==> src/rtl/serial_adder_pkg.sv <==
// Shared definitions for the bit-serial adder: FSM state encoding and the
// bit-counter width rule.
package serial_adder_pkg;

   typedef enum logic [1:0] {
      IDLE = 2'd0,
      RUN  = 2'd1,
      DONE = 2'd2
   } state_t;

   // ceil(log2(w)), evaluated at elaboration time for the bit counter.
   function automatic int cnt_width(input int w);
      int r;
      r = 0;
      for (int i = 0; i < 32; i++) begin
         if ((1 << i) < w) r = i + 1;
      end
      return r;
   endfunction

endpackage

==> src/rtl/serial_adder_fa.sv <==
// One-bit combinational full adder, the only arithmetic cell in the serial adder.
module serial_adder_fa (
   input  logic i_a,
   input  logic i_b,
   input  logic i_cin,
   output logic o_s,
   output logic o_cout
);

   assign o_s    = i_a ^ i_b ^ i_cin;
   assign o_cout = (i_a & i_b) | (i_cin & (i_a ^ i_b));

endmodule

==> src/rtl/serial_adder.sv <==
// Bit-serial WIDTH-bit adder: parallel load on start, LSB-first through one
// full-adder cell with a registered carry, parallel result with a done pulse.
//
// state | meaning
// IDLE  | waiting for start; result registers hold the last sum
// RUN   | one operand bit per clock through the full adder
// DONE  | result just registered; start here reloads back-to-back
module serial_adder
   import serial_adder_pkg::*;
#(
   parameter int WIDTH = 8
) (
   input  logic             i_clk,
   input  logic             i_rst,
   input  logic             i_start,
   input  logic [WIDTH-1:0] i_a,
   input  logic [WIDTH-1:0] i_b,
   input  logic             i_cin,
   output logic             o_busy,
   output logic             o_done,
   output logic [WIDTH-1:0] o_s,
   output logic             o_cout,
   output logic             o_ovf
);

   localparam int            CW   = cnt_width(WIDTH);
   localparam logic [CW-1:0] LAST = CW'(WIDTH - 1);

   state_t           r_state;
   state_t           w_state_nxt;
   logic [WIDTH-1:0] r_a;
   logic [WIDTH-1:0] r_b;
   // Only the upper WIDTH-1 partial-sum bits are kept; the final bit comes
   // straight from the adder cell on the completion edge.
   logic [WIDTH-2:0] r_psum;
   logic             r_carry;
   logic [CW-1:0]    r_cnt;
   logic [WIDTH-1:0] r_s;
   logic             r_cout;
   logic             r_ovf;

   logic             w_sum_bit;
   logic             w_carry_out;
   logic             w_load;
   logic             w_step;
   logic             w_last;
   logic [WIDTH-1:0] w_psum_nxt;

   serial_adder_fa u_fa (
      .i_a    (r_a[0]),
      .i_b    (r_b[0]),
      .i_cin  (r_carry),
      .o_s    (w_sum_bit),
      .o_cout (w_carry_out)
   );

   assign w_last     = (r_cnt == LAST);
   assign w_psum_nxt = {w_sum_bit, r_psum};

   always_comb begin
      w_state_nxt = r_state;
      w_load      = 1'b0;
      w_step      = 1'b0;
      unique case (r_state)
         IDLE: begin
            if (i_start) begin
               w_load      = 1'b1;
               w_state_nxt = RUN;
            end
         end
         RUN: begin
            w_step = 1'b1;
            if (w_last) w_state_nxt = DONE;
         end
         DONE: begin
            if (i_start) begin
               w_load      = 1'b1;
               w_state_nxt = RUN;
            end else begin
               w_state_nxt = IDLE;
            end
         end
         default: w_state_nxt = IDLE;
      endcase
   end

   always_ff @(posedge i_clk) begin
      if (i_rst) begin
         r_state <= IDLE;
         r_a     <= '0;
         r_b     <= '0;
         r_psum  <= '0;
         r_carry <= 1'b0;
         r_cnt   <= '0;
         r_s     <= '0;
         r_cout  <= 1'b0;
         r_ovf   <= 1'b0;
      end else begin
         r_state <= w_state_nxt;
         if (w_load) begin
            r_a     <= i_a;
            r_b     <= i_b;
            r_carry <= i_cin;
            r_cnt   <= '0;
            r_psum  <= '0;
         end else if (w_step) begin
            r_a     <= r_a >> 1;
            r_b     <= r_b >> 1;
            r_carry <= w_carry_out;
            r_cnt   <= r_cnt + CW'(1);
            r_psum  <= w_psum_nxt[WIDTH-1:1];
            if (w_last) begin
               r_s    <= w_psum_nxt;
               r_cout <= w_carry_out;
               // r_carry is the carry into the MSB on this edge
               r_ovf  <= r_carry ^ w_carry_out;
            end
         end
      end
   end

   assign o_busy = (r_state == RUN);
   assign o_done = (r_state == DONE);
   assign o_s    = r_s;
   assign o_cout = r_cout;
   assign o_ovf  = r_ovf;

endmodule
==> config.mk <==
export PLATFORM = ihp-sg13g2
export DESIGN_NAME = serial_adder
export DESIGN_NICKNAME = d
export VERILOG_FILES = /design/src/rtl/serial_adder_pkg.sv /design/src/rtl/serial_adder_fa.sv /design/src/rtl/serial_adder.sv
export SDC_FILE = /design/constraint.sdc
export NUM_CORES = 1
export LEC_CHECK = 0
export BUFFER_PORTS_ARGS = -buffer_cell sg13g2_buf_1
export CORE_MARGIN = 24
export CORE_UTILIZATION = 30
export CTS_BUF_LIST = sg13g2_buf_8
export CTS_CLUSTER_SIZE = 8
export DETAILED_ROUTE_END_ITERATION = 10
export GPL_ROUTABILITY_DRIVEN = 0
export GPL_TIMING_DRIVEN = 0
export SLEW_MARGIN = 20
export SYNTH_ARGS = -nofsm -noshare
export SYNTH_HDL_FRONTEND = slang
export SYNTH_SLANG_ARGS = --single-unit
==> constraint.sdc <==
create_clock -name i_clk -period 1.7 [get_ports i_clk]
set_clock_uncertainty 0.05 [all_clocks]
set_input_delay 0.34 -clock i_clk [delete_from_list [all_inputs] [get_ports i_clk]]
set_output_delay 0.34 -clock i_clk [all_outputs]
set_load 0.03 [all_outputs]
==> results of run 1 <==
[cells in the final DEF, fill, tap and decap left out, drive strengths merged]
| cell type | synthesis | routed |
|---|---|---|
| xor2 | 20 | 20 |
| nor2 | 76 | 76 |
| buf | 19 | 90 |
| a22oi | 1 | 1 |
| and2 | 5 | 5 |
| o21ai | 7 | 7 |
| inv | 6 | 18 |
| nand2b | 14 | 14 |
| dfrbpq | 68 | 68 |
| nand2 | 37 | 37 |
| mux2 | 3 | 3 |
| and3 | 1 | 1 |
| nand3 | 16 | 16 |
| nand4 | 11 | 11 |
| and4 | 2 | 2 |
| nor2b | 4 | 4 |
| or3 | 4 | 4 |
| tiehi | 1 | 68 |
| nor4 | 21 | 21 |
| a21oi | 25 | 25 |
| xnor2 | 10 | 10 |
| or4 | 1 | 1 |
| nor3 | 9 | 9 |
[worst max-delay path: stages, from the launching register on]
cell and delay, ns:
dfrbpq_1 0.23, nand3_1 0.18, nor3_1 0.20, buf_2 0.14, buf_1 0.16, nand4_1 0.22, or3_1 0.18, a21oi_1 0.07
[registers in the layout, summed over array words and instances (netlist names)]
| signal | cells |
|---|---|
| o_s | 8 |
| o_ovf | 1 |
| r_state | 2 |
| r_cnt | 32 |
| r_psum | 7 |
| r_carry | 1 |
| r_a | 8 |
| o_cout | 1 |
| r_b | 8 |
[timing repair]
action / CTS / global route
setup endpoints to repair: 5 / 10
pin swaps: 1 / 1
setup buffers: 4 / 1
gates resized for setup: 2 / 4
[per-layer routing]
metal   share of wire [%]  routed length [um]  up-vias
Metal5                  0                   0        -
Metal4                1.6                 171        0
Metal3                 43                4720       25
Metal2                 55                6040     1218
Metal1                  -                   -     1494
[final cells by class]
cell class | count | area [sq um]
Sequential cell | 68 | 3330
Fill cell | 1227 | 11900
Clock inverter | 12 | 65.3
Inverter | 6 | 32.7
Buffer | 19 | 145
Timing Repair Buffer | 54 | 397
Multi-Input combinational cell | 267 | 2530
Tie cell | 68 | 494
Clock buffer | 17 | 401
[stage by stage]
stage / utilization (%) / setup WS (ns) / hold WS (ns) / area (sq um)
finish: 38.4 / 0.144 / 0.248 / 7400
global route: 38.4 / -0.00771 / 0.239 / 7400
CTS: 38.2 / 0.0413 / 0.242 / 7370
detailed placement: 35.6 / -0.0515 / 0.247 / 6870
global placement: 35.0 / 0.129 / 0.240 / 6740
floorplan: - / 0.488 / 0.228 / 6510
[worst paths after layout]
path | from | endpoint | slack [ns] | cells past startpoint
worst max-delay path | r_cnt[9]$_SDFFE_PP0P_ | r_cnt[30]$_SDFFE_PP0P_ | 0.14 | 7
worst min-delay path | o_s[0]$_SDFFE_PP0P_ | o_s[0]$_SDFFE_PP0P_ | 0.25 | 2
worst max register to register | r_cnt[9]$_SDFFE_PP0P_ | r_cnt[30]$_SDFFE_PP0P_ | 0.14 | 7
worst min register to register | o_s[0]$_SDFFE_PP0P_ | o_s[0]$_SDFFE_PP0P_ | 0.25 | 2
[kinds of logic after synthesis]
kind of cell | count (synthesis) | synth area share, %
AO/OA/AOI/OAI | 33 | 5.00
XOR/XNOR | 30 | 7.22
buffers and inverters | 25 | 2.92
flip-flops | 68 | 55.3
multiplexers | 3 | 0.903
other | 1 | 0.120
AND/OR/NAND/NOR | 201 | 28.6
[where the power goes]
group          switching (mW)  internal (mW)
clock                   0.456          0.747
combinational           0.107         0.0596
sequential             0.0187           2.22
==> impl_metrics.py, run 1 <==
metrics = {
    "cts": {
        "clockBufferDepth": 2,
        "cts.clk_slew.worst_paths_ns": 0.03,
        "hold_buffers": 0,
        "cts_tree": "built",
        "worstSkewPairLatency_ns": 0.22,
        "clock_sinks": 68,
        "cts_max_level": 4,
        "cts_root_buf": "buf_8",
        "numCtsBuffers": 17,
    },
    "setup_path": {
        "worstSetupEndpointType": "register",
        "required_ns": 1.74,
        "cp_data_arrival_time_ns": 1.60,
        "worstSetupPathType": "register to register",
        "path_max_fanout": 8,
        "cp-start-kind": "register",
    },
    "synthesis": {
        "synth_top_cell_area_share_pct": 55.3,
        "ys_top_cells_by_count": "76 x nor2_1, 68 x dfrbpq_1, 37 x nand2_1",
        "synth_most_common_cell": "nor2_1",
        "netlist_top_cells_area": "dfrbpq_1 55%, nor2_1 9.2%, xor2_1 4.8%, nand2_1 4.5%, a21oi_1 3.8%",
        "ys_seq_elements": 68,
        "synth_area_sq_um": 6030,
        "synth-warning-count": 1,
        "synth_cell_types": 25,
        "syn_avg_cell_area_sq_um": 16.7,
        "synth_cells": 361,
        "ys_seq_area_share_pct": 55.3,
        "yosys.area.top_type": "dfrbpq_1",
        "synth_flop_cell": "dfrbpq_1",
    },
    "drt": {
        "ant_nets": 0,
        "routedWlPerCell_um": 21.4,
        "routed_wl_mm": 10.9,
        "drt_first_pass_iters": 4,
        "drt_iter0_drc": 127,
        "avgViaCountPerCell": 5.36,
        "drcViolationCount": 0,
        "num_vias": 2737,
    },
    "flow_run": {
        "maxCapViolations": 0,
    },
    "status": {
        "outcome": "complete, but fails checks",
        "violations": "fanout limit",
    },
    "floorplanning": {
        "nWellTaps": 0,
        "die_w_um": 190,
        "die-height_um": 190,
        "pin_count": 32,
        "die_area_sq_um": 36000,
        "core-area_sq_um": 19300,
        "rows": 36,
        "start_util_pct": 31.3,
    },
    "global_route": {
        "overflow": 0,
        "grt_pass1_vias": 2795,
        "grt_use_metal4_pct": 0,
        "globalRoute.busiestLayer": "Metal2",
        "grt_max_degree": 17,
        "grt_use_metal3_pct": 6.81,
        "grt_pass1_wl_mm": 17.7,
        "metal2_usage_pct": 10.9,
        "track_usage_pct": 4.32,
        "antenna_found_initial": 0,
    },
    "timing": {
        "slew_viol_final": 0,
        "relSlewSlack_pct": 86.2,
        "drv_fanout": 1,
        "max_freq_mhz": 643,
        "hold_viol_final": 0,
        "fin_crit_sh_pct": 91.5,
        "fin_tns_setup_ns": 0,
        "period_needed_ns": 1.56,
        "worst_slew_pin_slew_ns": 0.347,
        "setup_viol": 0,
    },
    "pwr": {
        "finalPower_mw": 3.61,
        "power_density_nw_per_um2": 488,
        "ir_worst_vdd_uv": 4600,
        "leakage_nw": 766,
    },
    "layout": {
        "finalNonFillerCells": 511,
        "fin_nets": 521,
        "area_growth_pct": 22.7,
        "drive_gt1_share_pct": 5.28,
        "diodes": 0,
    },
    "placed_design": {
        "portBuffers": 31,
        "dp_hpwl_mm": 8.53,
        "placed_cells": 477,
    },
    "hold_path": {
        "hold_path.class": "register to register",
    },
}
No activity file was read; power rests on OpenSTA's default activity.
==> run 2: changes to the inputs <==
==> constraint.sdc (replaced) <==
create_clock -name i_clk -period 1.3 [get_ports i_clk]
set_clock_uncertainty 0.05 [all_clocks]
set_input_delay 0.26 -clock i_clk [delete_from_list [all_inputs] [get_ports i_clk]]
set_output_delay 0.26 -clock i_clk [all_outputs]
set_load 0.03 [all_outputs]
==> run 2 against run 1 <==
Net effect: the run ends with fanout limit, setup timing unresolved; power is 32% higher; die area stayed put; routed wire length is 6.5% higher; largest cell class unchanged.
==> impl_metrics.py, run 2 (synthesis gave the netlist of run 1 again) <==
metrics = {
    "status": {
        "outcome": "complete, but fails checks",
        "violations": "fanout limit, setup timing",
    },
    "timing": {
        "slew_viol_final": 0,
        "worst_slew_pin_slew_ns": 0.243,
        "hold_viol_final": 0,
        "drv_fanout": 1,
        "relSlewSlack_pct": 90.3,
        "setup_ws_ns": -0.0446,
        "rsz0062_at_grt": "true",
        "max_freq_mhz": 744,
        "fin_crit_sh_pct": 103,
        "setup_viol": 18,
        "period_needed_ns": 1.34,
        "fin_tns_setup_ns": -0.315,
    },
    "floorplanning": {
        "die_w_um": 190,
        "die-height_um": 190,
        "rows": 36,
        "start_util_pct": 31.3,
        "nWellTaps": 0,
        "die_area_sq_um": 36000,
        "core-area_sq_um": 19300,
        "pin_count": 32,
    },
    "global_route": {
        "grt_pass1_vias": 2875,
        "overflow": 0,
        "grt_max_degree": 17,
        "antenna_found_initial": 0,
        "grt_pass1_wl_mm": 18.4,
        "track_usage_pct": 4.49,
    },
    "drt": {
        "num_vias": 2915,
        "routed_wl_mm": 11.6,
        "drt_iter0_drc": 136,
        "drcViolationCount": 0,
        "ant_nets": 0,
        "routedWlPerCell_um": 21.5,
        "drt_first_pass_iters": 4,
        "avgViaCountPerCell": 5.38,
    },
    "flow_run": {
        "maxCapViolations": 0,
    },
    "pwr": {
        "p_sw_mw": 0.770,
        "combPwrFrac_pct": 5.1,
        "sw_frac_of_total_pct": 16.2,
        "ir_worst_vdd_uv": 7340,
        "leakage_nw": 740,
        "seqPwrFrac_pct": 61.7,
        "power_density_nw_per_um2": 587,
        "p_clk_share_pct": 33.2,
        "internal_power_mw": 3.97,
    },
    "setup_path": {
        "crit_top_cell": "buf_2",
        "worstSetupEndpointType": "register",
        "path_max_fanout": 3,
        "cp-start-kind": "register",
        "crit_path_max_incr_delay_ns": 0.19,
        "worstSetupPathType": "register to register",
        "path_cells": "nand3_1 > buf_2 > nor4_2 > buf_2 > buf_2 > buf_2 > nand4_1 > xor2_1 > nor2_1",
        "required_ns": 1.35,
        "critPathBufInv": 4,
        "worst_path_max_delay_cell": "dfrbpq_2",
        "crit_family": "simple AND/OR/NAND/NOR gates",
        "cp_data_arrival_time_ns": 1.39,
    },
    "layout": {
        "post-route-util_pct": 42.0,
        "drive_gt1_share_pct": 18.1,
        "area_growth_pct": 34.2,
        "multi_input_area_sq_um": 2690,
        "regArea_sq_um": 3360,
        "fin_nets": 552,
        "diodes": 0,
        "regMostFlops": "r_cnt",
        "layout.cells.most_common_list": "76 x nor2_1, 72 x buf_1, 68 x tiehi, 52 x dfrbpq_1, 26 x buf_8",
        "largest_reg_flops": 32,
        "final_common_cell": "nor2_1",
        "fillerInstances": 1179,
        "final_area_sq_um": 8090,
    },
    "cts": {
        "cts_max_level": 4,
        "numCtsBuffers": 17,
        "cts.clk_slew.worst_paths_ns": 0.03,
        "clockBufferDepth": 2,
        "clock_sinks": 68,
        "cts_tree": "built",
        "worstSkewPairLatency_ns": 0.22,
        "cts_root_buf": "buf_8",
    },
    "placed_design": {
        "portBuffers": 31,
        "dp_hpwl_mm": 8.53,
        "place_area_sq_um": 6870,
        "place_ws_ns": -0.451,
    },
    "hold_path": {
        "hold_path.class": "primary input to register",
    },
}
run 2: cell count changes in the layout (fill, tap and decap cells not counted), moves of 9 or more:
cell	delta
a21oi_1	-10
a21oi_2	+10
buf_2	+9
buf_8	+9
dfrbpq_1	-16
dfrbpq_2	+16
nand2_1	-12
nand2_2	+12
run 2: per-layer routing:
layer | vias to the layer above | track usage, % | wire length [um] | part of all wire (%)
Metal5 | - | 0 | 0 | 0
Metal4 | 0 | 0 | 203 | 1.7
Metal3 | 42 | 6.89 | 4860 | 42
Metal2 | 1318 | 11.6 | 6580 | 56
Metal1 | 1555 | - | - | -
run 2: power groups by stage:
stage / Combinational [mW] / Clock (mW) / Sequential, mW
floorplan: 0.141 / 0 / 2.94
detailed placement: 0.211 / 0 / 2.95
global placement: 0.192 / 0 / 2.95
finish: 0.244 / 1.57 / 2.93
global route: 0.274 / 1.72 / 2.93
CTS: 0.229 / 1.61 / 2.93
run 2: path summary, 6_finish.rpt:
kind	start	end	slack (ns)	depth (start not counted)
max	r_cnt[1]$_SDFFE_PP0P_	r_cnt[20]$_SDFFE_PP0P_	-0.04	9
min reg2reg	r_psum[0]$_SDFFE_PP0P_	o_s[0]$_SDFFE_PP0P_	0.25	2
max reg2reg	r_cnt[1]$_SDFFE_PP0P_	r_cnt[20]$_SDFFE_PP0P_	-0.04	9
min	i_a[5]	r_a[5]$_SDFFE_PP0P_	0.18	3
run 2: metrics by stage:
| step | hold WS, ns | std cells | power, mW |
|---|---|---|---|
| floorplan | 0.228 | 428 | 3.08 |
| global placement | 0.240 | 459 | 3.14 |
| detailed placement | 0.247 | 477 | 3.16 |
| CTS | 0.162 | 522 | 4.76 |
| global route | 0.159 | 542 | 4.92 |
| finish | 0.181 | 542 | 4.75 |
run 2: what timing repair did:
item | 4_1_cts | 5_1_grt
setup buffers | 17 | 25
hold endpoints to repair | 0 | 0
pin swaps | 22 | 20
hold buffers | 0 | 0
gates resized for setup | 71 | 29
endpoints found under the setup margin | 57 | 57
run 2: layout make-up:
type / count / share of cell area (%)
repair buffers: 88 / 11.3
multi-input cells: 267 / 33.2
inverters: 6 / 0.471
plain buffers: 16 / 1.59
tie cells: 68 / 6.10
clock inverters: 12 / 0.808
clock buffers: 17 / 4.96
flip-flops and latches: 68 / 41.5
run 2: worst register-to-register path: stages (launching register included):
cell and delay [ns]:
dfrbpq_2 0.19, nand3_1 0.11, buf_2 0.11, nor4_2 0.16, buf_2 0.13, buf_2 0.09, buf_2 0.09, nand4_1 0.11
xor2_1 0.12, nor2_1 0.07
==> run 3: changes to the inputs <==
--- a/config.mk
+++ b/config.mk
@@ -6,13 +6,15 @@
 export NUM_CORES = 1
 export LEC_CHECK = 0
 export BUFFER_PORTS_ARGS = -buffer_cell sg13g2_buf_1
+export CAP_MARGIN = 25
 export CORE_MARGIN = 24
 export CORE_UTILIZATION = 30
 export CTS_BUF_LIST = sg13g2_buf_8
-export CTS_CLUSTER_SIZE = 8
+export CTS_CLUSTER_SIZE = 4
 export DETAILED_ROUTE_END_ITERATION = 10
 export GPL_ROUTABILITY_DRIVEN = 0
 export GPL_TIMING_DRIVEN = 0
+export SKIP_LAST_GASP = 1
 export SLEW_MARGIN = 20
 export SYNTH_ARGS = -nofsm -noshare
 export SYNTH_HDL_FRONTEND = slang
==> run 3 against run 2 <==
Net effect: first-iteration DRC count down 21%; clock power about the same; fmax down 2.6%; via count down 1.5%; critical path depth unchanged; worst setup slack worse by 0.036 ns; non-clock buffer count down 4; the run still ends with fanout limit, setup timing unresolved; largest cell class unchanged; sequential cell count unchanged; count of clock-buffer cells in the layout unchanged; largest power group unchanged; power up 0.12%.
==> impl_metrics.py, run 3 (synthesis gave the netlist of run 1 again) <==
metrics = {
    "status": {
        "outcome": "complete, but fails checks",
        "violations": "fanout limit, setup timing",
    },
    "drt": {
        "drt_iter0_drc": 108,
        "drt_first_pass_iters": 5,
        "routed_wl_mm": 11.6,
        "drcViolationCount": 0,
        "ant_nets": 0,
        "num_vias": 2872,
        "avgViaCountPerCell": 5.34,
        "routedWlPerCell_um": 21.6,
    },
    "setup_path": {
        "crit_start": "r_cnt[1]$_SDFFE_PP0P_",
        "worstSetupPathType": "register to register",
        "path_max_fanout": 3,
        "cp_data_arrival_time_ns": 1.43,
        "r2r-start": "r_cnt[1]$_SDFFE_PP0P_",
        "cp-start-kind": "register",
        "required_ns": 1.35,
        "worstSetupEndpointType": "register",
    },
    "layout": {
        "layout.cells.most_common_list": "76 x nor2_1, 68 x tiehi, 67 x buf_1, 52 x dfrbpq_1, 27 x buf_8",
        "final_common_cell": "nor2_1",
        "final_area_sq_um": 8080,
        "finalNonFillerCells": 538,
        "multi_input_area_sq_um": 2690,
        "area_growth_pct": 34.0,
        "regArea_sq_um": 3360,
        "diodes": 0,
        "regMostFlops": "r_cnt",
        "fillerInstances": 1180,
        "drive_gt1_share_pct": 18.4,
        "largest_reg_flops": 32,
        "fin_nets": 548,
    },
    "cts": {
        "cts_max_level": 4,
        "cts_root_buf": "buf_8",
        "hold_buffers": 0,
        "clockBufferDepth": 2,
        "numCtsBuffers": 17,
        "cts_tree": "built",
        "worstSkewPairLatency_ns": 0.23,
        "clock_sinks": 68,
        "cts.clk_slew.worst_paths_ns": 0.03,
    },
    "global_route": {
        "overflow": 0,
        "grt_pass1_vias": 2868,
        "antenna_found_initial": 0,
        "grt_max_degree": 17,
        "track_usage_pct": 4.46,
        "grt_pass1_wl_mm": 18.3,
    },
    "placed_design": {
        "place_area_sq_um": 6870,
        "place_ws_ns": -0.451,
        "portBuffers": 31,
        "dp_hpwl_mm": 8.53,
        "placed_cells": 477,
    },
    "floorplanning": {
        "core-area_sq_um": 19300,
        "die-height_um": 190,
        "start_util_pct": 31.3,
        "die_w_um": 190,
        "nWellTaps": 0,
        "rows": 36,
        "die_area_sq_um": 36000,
        "pin_count": 32,
    },
    "pwr": {
        "ir_worst_vdd_uv": 6490,
        "finalPower_mw": 4.75,
        "power_density_nw_per_um2": 588,
        "leakage_nw": 741,
    },
    "timing": {
        "setup_ws_ns": -0.0808,
        "worst_slew_pin_slew_ns": 0.249,
        "rsz0062_at_grt": "true",
        "hold_viol_final": 0,
        "setup_viol": 17,
        "fin_crit_sh_pct": 106,
        "relSlewSlack_pct": 90.1,
        "drv_fanout": 1,
        "max_freq_mhz": 724,
        "period_needed_ns": 1.38,
        "whs_ns": 0.179,
        "slew_viol_final": 0,
    },
    "hold_path": {
        "hp-start": "i_a[5]",
        "hold_path.class": "primary input to register",
    },
    "flow_run": {
        "maxCapViolations": 0,
    },
}
-- run 3: cell types whose count changed in the layout (fill, tap and decap cells not counted) --
cell,delta
buf_1,-5
buf_8,+1
-- run 3: layer usage --
layer   vias up  wire, um  track usage (%)
Metal1     1547         -                -
Metal2     1289      6690             11.5
Metal3       36      4860             6.88
Metal4        0        87                0
Metal5        -         0                0
-- run 3: cell type report --
type	instances	area share (%)
tie	68	6.11
inverter	6	0.472
multi-input combinational	267	33.3
clock buffer	17	4.97
clock inverter	12	0.809
buffer	16	1.60
timing repair buffer	84	11.2
sequential	68	41.6
-- run 3: worst paths after layout --
kind,cells past startpoint,slack (ns),to
worst max-delay path,9,-0.08,r_cnt[22]$_SDFFE_PP0P_
worst min-delay path,3,0.18,r_a[5]$_SDFFE_PP0P_
worst max register to register,9,-0.08,r_cnt[22]$_SDFFE_PP0P_
worst min register to register,2,0.25,o_s[0]$_SDFFE_PP0P_
-- run 3: metrics by stage --
step / util, % / setup TNS [ns]
4_1_cts: 40.3 / -0.618
3_5_place_dp: 35.6 / -11.96
5_1_grt: 41.9 / -2.79
6_report: 41.9 / -0.442
2_1_floorplan: - / 0
3_3_place_gp: 35.0 / -6.17
-- run 3: timing repair --
item                                   4_1_cts  5_1_grt
pin swaps                                   21       20
gates resized for setup                     63       39
setup buffers                               17       20
endpoints found under the hold margin        0        0
setup endpoints to repair                   57       57
-- run 3: where the power goes --
part           switching, mW  internal (mW)  total (mW)
Sequential            0.0247           2.90        2.93
Combinational          0.149         0.0968       0.246
Clock                  0.601          0.977        1.58
Total                  0.775           3.98        4.75
-- run 3: worst max-delay path, stage by stage (launching register included) --
cell and delay (ns):
dfrbpq_2 0.19, nand3_1 0.11, buf_2 0.11, nor4_2 0.16, buf_2 0.13, buf_2 0.10, buf_2 0.09, nand4_1 0.13
xor2_1 0.13, nor2_1 0.06
